--- config.mk ---
export PLATFORM = ihp-sg13g2
export DESIGN_NAME = round_ctrl_flat
export DESIGN_NICKNAME = d
export VERILOG_FILES = /design/src/rtl/round_pkg.sv /design/src/rtl/round_ctrl_if.sv /design/src/rtl/round_ctrl_scan_tick.sv /design/src/rtl/round_ctrl.sv /design/src/flat_wrapper.sv
export SDC_FILE = /design/constraint.sdc
export NUM_CORES = 1
export LEC_CHECK = 0
export BUFFER_PORTS_ARGS = -buffer_cell sg13g2_buf_2
export CAP_MARGIN = 40
export CORE_AREA = 22 22 137 140
export CTS_CLUSTER_DIAMETER = 200
export DETAILED_ROUTE_END_ITERATION = 12
export DIE_AREA = 0 0 159 162
export GPL_ROUTABILITY_DRIVEN = 0
export PLACE_DENSITY = 0.8
export SLEW_MARGIN = 10
export SYNTH_ARGS = -nofsm -noshare
export SYNTH_HDL_FRONTEND = slang
export SYNTH_SLANG_ARGS = --single-unit
--- constraint.sdc ---
create_clock -name clock -period 1.5 [get_ports clock]
set_input_delay 0.3 -clock clock [delete_from_list [all_inputs] [get_ports clock]]
set_output_delay 0.3 -clock clock [all_outputs]
set_load 0.03 [all_outputs]
--- src/rtl/round_pkg.sv ---
// Shared types and helpers for the three-player round sequencer.
// State encoding, lane count and the rotating-priority winner picker.
package round_pkg;

   typedef enum logic [2:0] {
      IDLE = 3'd0,
      ARM  = 3'd1,
      PLAY = 3'd2,
      WIN  = 3'd3,
      TOUT = 3'd4
   } state_t;

   localparam int         N_LANES   = 3;
   localparam logic [3:0] SCORE_MAX = 4'hF;

   // First set bit of d scanning upward from p, modulo 3.
   function automatic logic [1:0] pick(
      input logic [2:0] d,
      input logic [1:0] p
   );
      logic [1:0] w;
      case (p)
         2'd1:    w = d[1] ? 2'd1 : (d[2] ? 2'd2 : 2'd0);
         2'd2:    w = d[2] ? 2'd2 : (d[0] ? 2'd0 : 2'd1);
         default: w = d[0] ? 2'd0 : (d[1] ? 2'd1 : 2'd2);
      endcase
      return w;
   endfunction

   function automatic logic [1:0] next_lane(input logic [1:0] w);
      return (w == 2'd2) ? 2'd0 : w + 2'd1;
   endfunction

endpackage

--- src/rtl/round_ctrl_if.sv ---
// Lane control, winner/score and display-scan bundle of the round sequencer.
// master drives go/done; slave is the sequencer.
interface round_ctrl_if;
   import round_pkg::*;

   logic       go;
   logic [2:0] done;
   logic [2:0] start;
   logic [2:0] stop;
   logic [2:0] lane_clr;
   logic [1:0] winner;
   logic       winner_vld;
   logic       timeout;
   logic [3:0] score0;
   logic [3:0] score1;
   logic [3:0] score2;
   logic [1:0] scan_sel;
   logic [3:0] an;

   modport master (
      output go, done,
      input  start, stop, lane_clr, winner, winner_vld, timeout,
      input  score0, score1, score2, scan_sel, an
   );

   modport slave (
      input  go, done,
      output start, stop, lane_clr, winner, winner_vld, timeout,
      output score0, score1, score2, scan_sel, an
   );

endinterface

--- src/rtl/round_ctrl_scan_tick.sv ---
// Display scan prescaler: steps the digit slot 0->1->2 every SCAN_DIV
// cycles and drives the matching active-low anode.
module scan_tick #(
   parameter logic [15:0] SCAN_DIV = 16'd50_000
) (
   input  logic       clock,
   input  logic       reset,
   output logic [1:0] scan_sel,
   output logic [3:0] an
);

   logic [15:0] div;
   logic [1:0]  sel_n;
   logic [3:0]  one;

   assign sel_n = (scan_sel == 2'd2) ? 2'd0 : scan_sel + 2'd1;
   assign one   = 4'b0001;

   always_ff @(posedge clock) begin
      if (reset) begin
         div      <= '0;
         scan_sel <= 2'd0;
         an       <= 4'b1110;
      end else if (div == SCAN_DIV - 16'd1) begin
         div      <= '0;
         scan_sel <= sel_n;
         an       <= ~(one << sel_n);
      end else begin
         div      <= div + 16'd1;
      end
   end

endmodule

--- src/rtl/round_ctrl.sv ---
// Round sequencer: arms, runs and freezes the three press-counter lanes,
// picks the winner with rotating priority and keeps saturating scores.
module round_ctrl
   import round_pkg::*;
#(
   parameter logic [15:0] ARM_CYCLES = 16'd1000,
   parameter logic [31:0] TIMEOUT    = 32'd500_000_000,
   parameter logic [15:0] SCAN_DIV   = 16'd50_000
) (
   input  logic       clock,
   input  logic       reset,
   round_ctrl_if.slave bus
);

   state_t      state;
   state_t      state_n;
   logic [31:0] timer;
   logic [2:0]  done_q;
   logic [1:0]  rr_ptr;
   logic [1:0]  pick_w;
   logic        win_entry;
   logic [3:0]  score [N_LANES];

   logic [2:0]  start_n;
   logic [2:0]  stop_n;
   logic [2:0]  clr_n;
   logic        vld_n;
   logic        tout_n;

   always_comb begin
      state_n = state;
      pick_w  = pick(done_q, rr_ptr);
      unique case (state)
         IDLE: if (bus.go) state_n = ARM;
         ARM:
            if (timer == {16'd0, ARM_CYCLES - 16'd1})
               state_n = PLAY;
         PLAY:
            // A finished lane beats a timeout landing on the same cycle.
            if (done_q != 3'b000)
               state_n = WIN;
            else if (timer == TIMEOUT - 32'd1)
               state_n = TOUT;
         WIN:  if (bus.go) state_n = ARM;
         TOUT: if (bus.go) state_n = ARM;
         default: state_n = IDLE;
      endcase
   end

   assign win_entry = (state == PLAY) && (state_n == WIN);

   always_comb begin
      start_n = 3'b000;
      stop_n  = 3'b000;
      clr_n   = 3'b111;
      vld_n   = 1'b0;
      tout_n  = 1'b0;
      unique case (1'b1)
         state_n == PLAY: begin
            start_n = 3'b111;
            clr_n   = 3'b000;
         end
         state_n == WIN: begin
            start_n = 3'b111;
            stop_n  = 3'b111;
            clr_n   = 3'b000;
            vld_n   = 1'b1;
         end
         state_n == TOUT: begin
            start_n = 3'b111;
            stop_n  = 3'b111;
            clr_n   = 3'b000;
            tout_n  = 1'b1;
         end
         default: ;
      endcase
   end

   always_ff @(posedge clock) begin
      if (reset) begin
         state          <= IDLE;
         timer          <= '0;
         done_q         <= '0;
         rr_ptr         <= 2'd0;
         bus.start      <= 3'b000;
         bus.stop       <= 3'b000;
         bus.lane_clr   <= 3'b111;
         bus.winner     <= 2'd0;
         bus.winner_vld <= 1'b0;
         bus.timeout    <= 1'b0;
         for (int i = 0; i < N_LANES; i++)
            score[i] <= '0;
      end else begin
         state          <= state_n;
         done_q         <= bus.done;
         bus.start      <= start_n;
         bus.stop       <= stop_n;
         bus.lane_clr   <= clr_n;
         bus.winner_vld <= vld_n;
         bus.timeout    <= tout_n;
         if (state_n != state)
            timer <= '0;
         else if (state == ARM || state == PLAY)
            timer <= timer + 32'd1;
         if (win_entry) begin
            bus.winner <= pick_w;
            rr_ptr     <= next_lane(pick_w);
         end
         for (int i = 0; i < N_LANES; i++)
            if (win_entry && pick_w == i[1:0]
                && score[i] != SCORE_MAX)
               score[i] <= score[i] + 4'd1;
      end
   end

   assign bus.score0 = score[0];
   assign bus.score1 = score[1];
   assign bus.score2 = score[2];

   scan_tick #(
      .SCAN_DIV (SCAN_DIV)
   ) u_scan (
      .clock    (clock),
      .reset    (reset),
      .scan_sel (bus.scan_sel),
      .an       (bus.an)
   );

endmodule

--- src/flat_wrapper.sv ---
// flat-port wrapper written by rule: the top's interface ports become plain ports
module round_ctrl_flat import round_pkg::*;
#(
   parameter logic [15:0] ARM_CYCLES = 16'd1000,
   parameter logic [31:0] TIMEOUT    = 32'd500_000_000,
   parameter logic [15:0] SCAN_DIV   = 16'd50_000
)
  (clock, reset, bus_go, bus_done, bus_start, bus_stop, bus_lane_clr, bus_winner, bus_winner_vld, bus_timeout, bus_score0, bus_score1, bus_score2, bus_scan_sel, bus_an);
  round_ctrl_if bus_i ();
  input  logic clock;
  input  logic reset;
  input wire logic [$bits(bus_i.go)-1:0] bus_go;
  input wire logic [$bits(bus_i.done)-1:0] bus_done;
  output wire logic [$bits(bus_i.start)-1:0] bus_start;
  output wire logic [$bits(bus_i.stop)-1:0] bus_stop;
  output wire logic [$bits(bus_i.lane_clr)-1:0] bus_lane_clr;
  output wire logic [$bits(bus_i.winner)-1:0] bus_winner;
  output wire logic [$bits(bus_i.winner_vld)-1:0] bus_winner_vld;
  output wire logic [$bits(bus_i.timeout)-1:0] bus_timeout;
  output wire logic [$bits(bus_i.score0)-1:0] bus_score0;
  output wire logic [$bits(bus_i.score1)-1:0] bus_score1;
  output wire logic [$bits(bus_i.score2)-1:0] bus_score2;
  output wire logic [$bits(bus_i.scan_sel)-1:0] bus_scan_sel;
  output wire logic [$bits(bus_i.an)-1:0] bus_an;
  assign bus_i.go = bus_go;
  assign bus_i.done = bus_done;
  assign bus_start = bus_i.start;
  assign bus_stop = bus_i.stop;
  assign bus_lane_clr = bus_i.lane_clr;
  assign bus_winner = bus_i.winner;
  assign bus_winner_vld = bus_i.winner_vld;
  assign bus_timeout = bus_i.timeout;
  assign bus_score0 = bus_i.score0;
  assign bus_score1 = bus_i.score1;
  assign bus_score2 = bus_i.score2;
  assign bus_scan_sel = bus_i.scan_sel;
  assign bus_an = bus_i.an;
  round_ctrl #(.ARM_CYCLES(ARM_CYCLES), .TIMEOUT(TIMEOUT), .SCAN_DIV(SCAN_DIV)) u_core (.clock(clock), .reset(reset), .bus(bus_i));
endmodule
======== Word level (Yosys, flattened, before mapping) ========
Memory sizes are Yosys's and may differ from the RTL's.
Index checks and enable logic that the tools add are counted.
operators by class
  bitwise operators ....................... 4
  shift operators ......................... 1
  reductions and logical operators ........ 16
  multiplexer cells ....................... 33
  equal/unequal tests ..................... 19
  add/sub/neg operators ................... 7
operators with widths
  kind                                                                count
  32-bit by 1-bit adder with 32-bit output (second input constant)    1
  32-bit by 10-bit == test with 1-bit output (second input constant)  1
  32-bit by 29-bit == test with 1-bit output (second input constant)  1
  3-bit two-way mux                                                   7
  16-bit by 1-bit adder with 16-bit output (second input constant)    1
  16-bit == test (second input constant)                              1
  1-bit two-way mux                                                   14
  2-bit two-way mux                                                   7
  4-bit by 1-bit adder with 4-bit output (second input constant)      3
  3-bit by 2-bit == test with 1-bit output (second input constant)    4
  4-bit two-way mux                                                   3
  4-bit != test (second input constant)                               3
  3-bit one-hot mux with 3 select lines                               1
  1-bit logical AND                                                   7
  2-bit == test (second input constant)                               3
  3-bit == test (second input constant)                               2
  2-bit OR reduction                                                  3
  3-bit OR reduction                                                  2
  2-bit by 1-bit adder with 2-bit output (second input constant)      2
  2-bit by 1-bit == test with 1-bit output (second input constant)    2
  4-bit NOT                                                           1
  2-bit one-hot mux with 2 select lines                               1
  1-bit by 2-bit << shifter with 4-bit output (first input constant)  1
  3-bit by 1-bit == test with 1-bit output (second input constant)    1
  6 further kinds                                                     8
word-level totals
  bits in registers ....................... 75
  RAM bits ................................ 12
  memories ................................ 1
  output and inout port bits .............. 31
memories
  memory        words  bits a word  rd ports  clocked after memory_dff  wr ports  line              text
  u_core.score  3      4            3         0                         3         round_ctrl.sv:22  logic [3:0] score [N_LANES];

======== Longest topological paths before layout ========
Gate-level depths: netlist of run 1.
  depth in word-level cells ............... 12
  gate-level depth with buffers ........... 8
  mapped depth without buffers ............ 5

======== By module ========
From an unflattened synthesis of run 1, not the netlist that was laid out.
second synthesis, totals
  cells, all modules ...................... 447
  area total of the unflattened synthesis .. 7667.6 um^2
by module, submodules not included
  module      cells each  sequential area each (um^2)  area an instance (um^2)  instances
  round_ctrl  343         2792.4                       5773.3                   1
  scan_tick   104         1028.8                       1894.2                   1

======== Worst setup path before layout of run 1 ========
OpenSTA, ideal clock, no wires.
  path type ............................... in2reg
  start ................................... input port reset
  end ..................................... register u_core.timer[26]
  cell stages on the path ................. 8
  setup time .............................. 0.120 ns
  slack ................................... 0.174 ns
  arrival time ............................ 1.206 ns
  buffers on the path ..................... 3
  cells stage by stage .................... buf_1 -> or2_1 -> a221oi_1 -> o21ai_1 -> or3_1 -> buf_8 -> buf_16 -> nor2_2
on the way
  longest elaborated chain between the ends .. 1
ends and longest elaborated chain
  what                                 line                text
  start, declared                      flat_wrapper.sv:11  input logic reset;
  2-bit OR reduction (no source line)  --
  end signal, assigned                 round_ctrl.sv:104   timer <= timer + 32'd1;
  end, declared                        round_ctrl.sv:17    logic [31:0] timer;
No other way between the ends.
A chain may end at the register's enable or synchronous reset.

======== Worst setup path after layout of run 1 ========
  start ................................... register u_core.state[0]
  end ..................................... register u_core.timer[30]
on the way
  longest elaborated chain between the ends .. 5
  elaborated cells between the ends (all ways) .. 14
ends and longest elaborated chain
  what                                                                             line               text
  start, declared                                                                  round_ctrl.sv:15   state_t state;
  start signal, assigned                                                           round_ctrl.sv:94   state <= state_n;
  3-bit by 2-bit == test with 1-bit output, or another cell as far along           round_ctrl.sv:33   unique case (state)
  3-bit OR reduction (no source line) / 3-bit two-way mux (equally long branches)  --
  3-bit one-hot mux with 3 select lines                                            round_ctrl.sv:33
  3-bit != test                                                                    round_ctrl.sv:101  if (state_n != state)
  2-bit OR reduction (no source line)                                              --
Several ways; a longest one is shown, not always the timed one.

==> results.cfg, run 1 <==
[synth]
syn_inst = 456
synth_top_flop_cell = dfrbpq_1
ys_seq_area_share_pct = 50.2
yosys_warnings = 1
muxShareOfSynthArea_pct = 0.239
ys_types = 35
synth_compound_area_share_pct = 4.79
synth_comb_area_leader = simple AND/OR/NAND/NOR gates
netlist_area_um2 = 7610
ys_ff_latch = 78
synthXorXnorAreaFrac_pct = 9.16
yosys.area_share.simple_pct = 29.1
synth_area_per_cell_um2 = 16.7

[die]
die_area_um2 = 25800
rows = 31
io_pins = 37
coreArea_um2 = 13400
fp.dieH_um = 162
die_w_um = 159
start_util_pct = 56.6
n_tap_cell = 0

[global_routing]
gr-total-overflow = 0
grt_pass1_wl_mm = 19.7
track_usage_pct = 6.58
antenna_found_initial = 0
grt_max_degree = 17
first_global_vias = 3347

[critical_path]
crit_buf_inv = 1
reg2reg_to = u_core.timer[30]$_SDFFE_PP0P_
crit_end = u_core.timer[30]$_SDFFE_PP0P_
r2r_setup_slack_ns = 0.07
critPathLaunchType = flip-flop
rr_worst_depth = 6
cp_num_cells = 6
criticalPathCategory = flip-flop to flip-flop
crit_start = u_core.state[0]$_SDFF_PP0_
max_stage_delay_ns = 0.27
cp_common_cell = xnor2_1
critical_path.max_fanout = 8
crit_family = simple AND/OR/NAND/NOR gates
slowest_stage = or3_2
cp-end-kind = flip-flop
cp.required_ns = 1.72
cp_cell_sequence = xnor2_1 > or3_2 > buf_1 > nor4_1 > xnor2_1 > nor2_2
cp.arrival_ns = 1.65
worst_r2r_startpoint = u_core.state[0]$_SDFF_PP0_

[sta]
rsz0062_at_grt = false
drv_fanout = 1
worstMarginPinSlew_ns = 0.313
finalSetupViolations = 0
hold_viol_final = 0
fin_tns_setup_ns = 0
max_slew_margin_pct = 87.5
layout_min_cycle_time_ns = 1.43
slew_viol_final = 0
fin_skew_ns = 0.00894
fmax_ghz = 0.701
fin_crit_sh_pct = 95.1
whs_ns = 0.121

[layout]
drive_gt1_share_pct = 13.6
final_cell_mix = 79 x tiehi, 78 x dfrbpq_1, 42 x nor2_1
diodes = 0
final_nets = 587
final_cell_area_um2 = 8820
area_growth_pct = 15.9
layout_commonest_cell = tiehi

[run]
maxCapViolCount = 0

[place]
placed_cell_area_um2 = 8350
io_buffers = 35
dp_hpwl_mm = 9.57

[route]
routed-wl-metal4_um = 535
vias = 3296
metal2Wirelength_mm = 6.56
drt-pass1-iter-count = 4
first_iter_violations = 216
drtAntennaViolNets = 0
wl_metal3_mm = 5.13
drc = 0
routed_wl_mm = 12.2
avgViaCountPerCell = 5.67
routedWlPerCell_um = 21.0

[worst_hold_path]
holdCritPathClass = input port to flip-flop

[cts]
cts_made_buffers = 17
htreeDepth = 4
cts_sinks = 78
clockRootBuffer = buf_4
clk_pin_slew_worst_paths_ns = 0.03
clk_latency_ns = 0.34
cts_buffer_depth = 2
cts_tree = built

[pwr]
powerDensity_nw_per_um2 = 485
ir_drop_mv = 6.18
power_leakage_nw = 326

[status]
failed_checks = max-fanout violations
status = finished, violations left
where the power goes:
| part | internal, mW | switching, mW |
|---|---|---|
| Clock | 0.807 | 0.523 |
| Sequential | 2.82 | 0.0119 |
| Combinational | 0.0398 | 0.0774 |
metal layers:
metal | vias up | share of wire [%] | GRT usage, %
Metal1 | 1769 | - | -
Metal2 | 1439 | 54 | 17.1
Metal3 | 88 | 42 | 9.97
Metal4 | 0 | 4.4 | 0.197
Metal5 | - | 0 | 0
cells by family (layout without fill, tap and decap cells):
| logic type | count (synthesis) | after routing |
|---|---|---|
| other cells | 1 | 79 |
| xor+xnor | 48 | 48 |
| compound gates | 35 | 35 |
| simple gates | 235 | 235 |
| buf+inv | 58 | 105 |
| mux | 1 | 1 |
| flops | 78 | 78 |
Yosys cell counts (3+ instances only):
cell	number	area [µm²]
nor2_1	43	312
nand2b_1	6	54.4
nand4_1	13	142
a221oi_1	6	87.1
a21oi_1	12	109
and3_1	8	102
nor4_1	23	250
xnor2_1	33	479
or3_1	3	38.1
nor4_2	3	65.3
xor2_1	15	218
nand3_1	23	209
or2_1	6	54.4
buf_2	8	72.6
buf_1	24	174
and2_1	24	218
nor2b_1	7	63.5
nor3_1	17	154
and4_1	7	102
inv_1	21	114
o21ai_1	12	109
nor2_2	10	109
dfrbpq_1	78	3820
a21o_1	3	38.1
nand2_1	36	261
worst reg2reg max path, stage by stage, from the launching register on:
cell	delay, ns
dfrbpq_1	0.26
xnor2_1	0.18
or3_2	0.27
buf_1	0.19
nor4_1	0.23
xnor2_1	0.14
nor2_2	0.04
layout make-up:
class                           count  area, µm²
Tie cell                           79        573
Inverter                           21        114
Timing Repair Buffer               65        581
Fill cell                         682       4630
Multi-Input combinational cell    319       3320
Clock buffer                       17        392
Clock inverter                      2       10.9
Sequential cell                    78       3820
flip-flops by register name, indices dropped and copies added (netlist names):
| signal | count |
|---|---|
| u_core.bus.lane_clr | 1 |
| u_core.bus.start | 1 |
| u_core.bus.stop | 1 |
| u_core.bus.winner | 2 |
| u_core.bus.winner_vld | 1 |
| u_core.done_q | 3 |
| u_core.rr_ptr | 1 |
| u_core.score | 12 |
| u_core.state | 3 |
| u_core.timer | 32 |
| u_core.u_scan.an | 3 |
| u_core.u_scan.div | 16 |
| u_core.u_scan.scan_sel | 2 |
through the flow:
step	worst slack [ns]	total power [mW]	util, %	instances
floorplan	0.174	2.95	-	534
global placement	0.125	2.97	62.1	559
detailed placement	0.0852	2.97	62.1	559
CTS	0.0590	4.30	65.1	578
global route	0.0102	4.40	65.6	581
finish	0.0742	4.28	65.6	581
how the worst min path moves through the flow:
stage | slack [ns] | cells past startpoint | endpoint | from
2_1_floorplan | 0.28 | 1 | u_core.u_scan.div[0]$_SDFF_PP0_ | u_core.u_scan.div[0]$_SDFF_PP0_
3_3_place_gp | 0.30 | 2 | u_core.bus.winner[1]$_SDFFE_PP0P_ | u_core.bus.winner[1]$_SDFFE_PP0P_
3_5_place_dp | 0.30 | 2 | u_core.bus.winner[1]$_SDFFE_PP0P_ | u_core.bus.winner[1]$_SDFFE_PP0P_
6_report | 0.12 | 2 | u_core.done_q[1]$_SDFF_PP0_ | bus_done[1]
5_1_grt | 0.09 | 2 | u_core.done_q[2]$_SDFF_PP0_ | bus_done[2]
4_1_cts | 0.11 | 2 | u_core.done_q[0]$_SDFF_PP0_ | bus_done[0]
what timing repair did:
action / CTS / global route
gates resized for setup: 0 / 5
setup endpoints to repair: 0 / 12
setup buffers: 0 / 3
hold buffers: 0 / 0
No activity file was read; power rests on OpenSTA's default activity.
==> run 2: changes to the inputs <==
--- a/config.mk
+++ b/config.mk
@@ -12,6 +12,7 @@
 export DETAILED_ROUTE_END_ITERATION = 12
 export DIE_AREA = 0 0 159 162
 export GPL_ROUTABILITY_DRIVEN = 0
+export GPL_TIMING_DRIVEN = 0
 export PLACE_DENSITY = 0.8
 export SLEW_MARGIN = 10
 export SYNTH_ARGS = -nofsm -noshare
==> constraint.sdc (replaced) <==
create_clock -name clock -period 1.55 [get_ports clock]
set_input_delay 0.31 -clock clock [delete_from_list [all_inputs] [get_ports clock]]
set_output_delay 0.31 -clock clock [all_outputs]
set_load 0.03 [all_outputs]
==> results.cfg, run 2 (same netlist as run 1, synthesis figures left out) <==
[status]
status = finished, violations left
failed_checks = max-fanout violations

[die]
coreArea_um2 = 13400
rows = 31
die_w_um = 159
die_area_um2 = 25800
io_pins = 37
n_tap_cell = 0
start_util_pct = 56.6
fp.dieH_um = 162

[pwr]
combinationalPowerShare_pct = 3.5
powerDensity_nw_per_um2 = 451
internal-power_mw = 3.57
p_sw_share_pct = 14.6
clkPwrFrac_pct = 31.0
p_sw_mw = 0.608
p_seq_share_pct = 65.6
power_mw = 4.17
ir_drop_mv = 5.62
power_leakage_nw = 314

[sta]
fin_crit_sh_pct = 99.7
fin_skew_ns = 0.00472
drv_fanout = 1
fmax_ghz = 0.647
hold_viol_final = 0
worstMarginPinSlew_ns = 0.312
max_slew_margin_pct = 87.5
slew_viol_final = 0
layout_min_cycle_time_ns = 1.55
finalSetupViolations = 0

[cts]
clk_pin_slew_worst_paths_ns = 0.03
clk_latency_ns = 0.34
cts_tree = built
htreeDepth = 4
cts_sinks = 78
cts_made_buffers = 17
clockRootBuffer = buf_4
cts_buffer_depth = 2

[critical_path]
reg2reg_to = u_core.timer[20]$_SDFFE_PP0P_
cp-end-kind = flip-flop
cp.required_ns = 1.77
rr_worst_depth = 10
cp_cell_sequence = buf_8 > or3_2 > a221oi_1 > buf_2 > nor4_2 > buf_1 > nor2_1 > buf_2 > buf_4 > and2_1
worst_r2r_startpoint = u_core.done_q[2]$_SDFF_PP0_
critical_path.max_fanout = 8
max_stage_delay_ns = 0.24
cp.arrival_ns = 1.77
criticalPathCategory = flip-flop to flip-flop
slowest_stage = a221oi_1
critPathLaunchType = flip-flop
cp_common_cell = buf_2
r2r_setup_slack_ns = 0.005

[worst_hold_path]
hold_path_depth = 2
worstHoldStart = bus_done[1]
hold_end = u_core.done_q[1]$_SDFF_PP0_
holdCritPathClass = input port to flip-flop

[layout]
final_util_pct = 68.8
layout_commonest_cell = tiehi
reg.largest.list = u_core.timer x32, u_core.u_scan.div x16, u_core.score x12
final_nets = 617
fill_cells = 622
diodes = 0
seq_area_um2 = 3820
largest_reg_flops = 32
final_cell_mix = 79 x tiehi, 77 x dfrbpq_1, 48 x buf_2
multiInputGateArea_um2 = 3420
drive_gt1_share_pct = 16.9
largest-register = u_core.timer
area_growth_pct = 21.6

[route]
first_iter_violations = 264
drc = 0
drt-pass1-iter-count = 5
drtAntennaViolNets = 0
routedWlPerCell_um = 21.4
routed_wl_mm = 13.1
avgViaCountPerCell = 5.72
vias = 3494

[global_routing]
grt_pass1_wl_mm = 20.9
antenna_found_initial = 0
grt_max_degree = 17
first_global_vias = 3415
track_usage_pct = 7.08
gr-total-overflow = 0

[place]
io_buffers = 34
dp_hpwl_mm = 9.76

[run]
maxCapViolCount = 0
-- run 2: cell types whose count changed in the layout (fill, tap and decap cells not counted), sizes merged --
cell	change
buf	+30
-- run 2: layout make-up --
| cell class | count | area share, % |
|---|---|---|
| clock buffers | 17 | 4.24 |
| plain buffers | 35 | 3.77 |
| flip-flops and latches | 78 | 41.3 |
| clock inverters | 2 | 0.118 |
| repair buffers | 60 | 6.16 |
| multi-input cells | 319 | 37.0 |
| tie cells | 79 | 6.20 |
| inverters | 21 | 1.24 |
-- run 2: critical path, delay by kind of cell, from the launching register on --
kind,cells,cell delay [ns]
compound gates,1,0.24
flops,1,0.19
buf+inv,5,0.57
simple gates,4,0.44
-- run 2: worst max path at each step --
stage,start,end,slack [ns],cells after the start
2_1_floorplan,reset,u_core.timer[26]$_SDFFE_PP0P_,0.21,8
5_1_grt,u_core.done_q[2]$_SDFF_PP0_,u_core.timer[20]$_SDFFE_PP0P_,-0.06,10
6_report,u_core.done_q[2]$_SDFF_PP0_,u_core.timer[20]$_SDFFE_PP0P_,0.005,10
3_5_place_dp,reset,u_core.timer[19]$_SDFFE_PP0P_,-0.61,11
3_3_place_gp,reset,u_core.timer[22]$_SDFFE_PP0P_,-0.03,8
4_1_cts,u_core.state[1]$_SDFF_PP0_,u_core.timer[29]$_SDFFE_PP0P_,0.004,10
-- run 2: power by group through the flow --
stage	combinational (mW)	clock, mW	sequential [mW]
6_report	0.145	1.29	2.74
3_5_place_dp	0.127	0	2.76
3_3_place_gp	0.119	0	2.76
4_1_cts	0.134	1.32	2.73
5_1_grt	0.161	1.40	2.73
2_1_floorplan	0.0984	0	2.76
-- run 2: stage by stage --
step                      setup WS [ns]  std cells  TNS [ns]  hold WS [ns]  instance area, µm²
after floorplan                   0.214        534         0         0.283                8170
after global placement          -0.0255        568    -0.227         0.297                8480
after detailed placement         -0.606        583     -9.57         0.304                8590
after CTS                       0.00380        606         0         0.107                9090
after global routing            -0.0616        611    -0.606        0.0898                9250
final                           0.00464        611         0         0.120                9250
-- run 2: per-layer routing --
layer / vias up / part of all wire, % / GRT usage (%) / routed length [µm]
Metal4: 0 / 5.4 / 0.0538 / 707
Metal2: 1555 / 55 / 19.8 / 7160
Metal3: 106 / 40 / 9.80 / 5240
Metal5: - / 0 / 0 / 0
Metal1: 1833 / - / - / -
-- run 2: what timing repair did --
action | in CTS | in global routing
setup buffers | 4 | 7
gates resized for setup | 12 | 21
hold buffers | 0 | 0
endpoints found under the setup margin | 28 | 31
pin swaps | 6 | 9
==> run 3: changes to the inputs <==
--- a/config.mk
+++ b/config.mk
@@ -7,13 +7,14 @@
 export LEC_CHECK = 0
 export BUFFER_PORTS_ARGS = -buffer_cell sg13g2_buf_2
 export CAP_MARGIN = 40
-export CORE_AREA = 22 22 137 140
+export CORE_AREA = 22 22 170 114
 export CTS_CLUSTER_DIAMETER = 200
 export DETAILED_ROUTE_END_ITERATION = 12
-export DIE_AREA = 0 0 159 162
+export DIE_AREA = 0 0 192 136
 export GPL_ROUTABILITY_DRIVEN = 0
 export GPL_TIMING_DRIVEN = 0
-export PLACE_DENSITY = 0.8
+export PLACE_DENSITY = 0.81
+export SETUP_SLACK_MARGIN = 0.2
 export SLEW_MARGIN = 10
 export SYNTH_ARGS = -nofsm -noshare
 export SYNTH_HDL_FRONTEND = slang
==> results.cfg, run 3 (same netlist as run 1, synthesis figures left out) <==
[cts]
clk_latency_ns = 0.29
cts_tree = built
clk_pin_slew_worst_paths_ns = 0.03
cts_buffer_depth = 2
clockRootBuffer = buf_8
cts_made_buffers = 17
cts_sinks = 78
htreeDepth = 4

[layout]
area_growth_pct = 37.6
largest_reg_flops = 32
layout_commonest_cell = tiehi
reg.largest.list = u_core.timer x32, u_core.u_scan.div x16, u_core.score x12
final_nets = 661
drive_gt1_share_pct = 24.6
fin_cells = 655
final_cell_mix = 79 x tiehi, 61 x buf_1, 60 x dfrbpq_1
largest-register = u_core.timer
fill_cells = 473
diodes = 0

[critical_path]
worst_r2r_startpoint = u_core.timer[11]$_SDFFE_PP0P_
critical_path.max_fanout = 8
reg2reg_to = u_core.timer[28]$_SDFFE_PP0P_
cp-end-kind = flip-flop
cp_common_cell = buf_16
r2r_setup_slack_ns = -0.06
slowest_stage = nand4_1
critPathLaunchType = flip-flop
rr_worst_depth = 9
criticalPathCategory = flip-flop to flip-flop
max_stage_delay_ns = 0.29
cp_cell_sequence = nor4_1 > nand4_1 > nor4_2 > or3_1 > buf_8 > buf_16 > buf_16 > buf_16 > nor2_2
cp.arrival_ns = 1.78
cp.required_ns = 1.72

[route]
metal2Wirelength_mm = 8.47
routed_wl_mm = 17.1
wl_metal3_mm = 6.93
routed-wl-metal4_mm = 1.63
drc = 0
first_iter_violations = 291
drtAntennaViolNets = 0
avgViaCountPerCell = 6.03
drt-pass1-iter-count = 4
routedWlPerCell_um = 26.1
vias = 3952

[worst_hold_path]
holdCritPathClass = input port to flip-flop
hold_path_depth = 2
worstHoldStart = bus_done[0]
hold_end = u_core.done_q[0]$_SDFF_PP0_

[sta]
layout_min_cycle_time_ns = 1.61
finalSetupViolations = 25
hold_viol_final = 0
layout_setup_ws_ns = -0.0586
max_slew_margin_pct = 89.1
drv_fanout = 1
rsz0062_at_grt = true
fmax_ghz = 0.622
fin_skew_ns = 0.00659
slew_viol_final = 0
worstMarginPinSlew_ns = 0.272
fin_crit_sh_pct = 104

[die]
die_area_um2 = 26100
start_util_pct = 56.7
die_w_um = 192
io_pins = 37
rows = 24
fp.dieH_um = 136
n_tap_cell = 0
coreArea_um2 = 13400

[place]
dp_hpwl_mm = 10.0
pre_cts_ws_ns = -0.602
dp.cells = 583
io_buffers = 34

[run]
maxCapViolCount = 0

[global_routing]
grt_max_degree = 17
grt_pass1_wl_mm = 24.0
antenna_found_initial = 0
gr-total-overflow = 0
track_usage_pct = 8.11
first_global_vias = 3632

[pwr]
power_leakage_nw = 280
power_mw = 5.17
ir_drop_mv = 10.4
powerDensity_nw_per_um2 = 494

[status]
failed_checks = max-fanout violations, negative setup slack
status = finished, violations left
## run 3: report_power, final
part,internal [mW],switching [mW]
Sequential,2.74,0.00967
Clock,1.55,0.664
Combinational,0.103,0.112
## run 3: area by class of cell
type | instances | area [µm²] | area share [%]
buffer | 37 | 481 | 4.59
clock buffer | 17 | 749 | 7.16
clock inverter | 2 | 10.9 | 0.104
tie | 79 | 573 | 5.48
timing repair buffer | 102 | 1150 | 11.0
inverter | 21 | 114 | 1.09
multi-input combinational | 319 | 3540 | 33.8
sequential | 78 | 3850 | 36.8
## run 3: how the worst max path moves through the flow
stage                                        startpoint                       endpoint  slack, ns  cells after the start
after detailed placement                          reset  u_core.timer[28]$_SDFFE_PP0P_      -0.60                     11
final                     u_core.timer[11]$_SDFFE_PP0P_  u_core.timer[28]$_SDFFE_PP0P_      -0.06                      9
after CTS                   u_core.done_q[2]$_SDFF_PP0_  u_core.timer[20]$_SDFFE_PP0P_       0.15                     10
after global routing      u_core.timer[11]$_SDFFE_PP0P_  u_core.timer[30]$_SDFFE_PP0P_      -0.07                      9
after global placement                            reset  u_core.timer[24]$_SDFFE_PP0P_     0.0006                      8
after floorplan                                   reset  u_core.timer[26]$_SDFFE_PP0P_       0.21                      8
## run 3: critical path: cells and delay by family (launching register included)
| family | cells | cell delay (ns) |
|---|---|---|
| AND/OR/NAND/NOR | 5 | 0.97 |
| buffers and inverters | 4 | 0.29 |
| flip-flops | 1 | 0.21 |
## run 3: per-stage QoR
stage | TNS, ns | util [%] | hold slack [ns] | cell area, µm²
floorplan | 0 | - | 0.283 | 8170
global placement | 0 | 63.2 | 0.299 | 8480
detailed placement | -9.15 | 64.0 | 0.313 | 8590
CTS | 0 | 74.0 | 0.165 | 9920
global route | -1.32 | 78.0 | 0.159 | 10500
finish | -0.711 | 78.0 | 0.173 | 10500
## run 3: repair_timing
item                       4_1_cts  5_1_grt
setup endpoints to repair       46       53
hold buffers                     0        0
pin swaps                       23       27
setup buffers                   23       30
resized for setup               59       51
## run 3: routing by layer
layer / up-vias / part of all wire [%] / track usage, %
Metal3: 235 / 40 / 12.0
Metal5: - / 0.43 / 0
Metal4: 11 / 9.5 / 0.268
Metal1: 1920 / - / -
Metal2: 1786 / 50 / 21.5
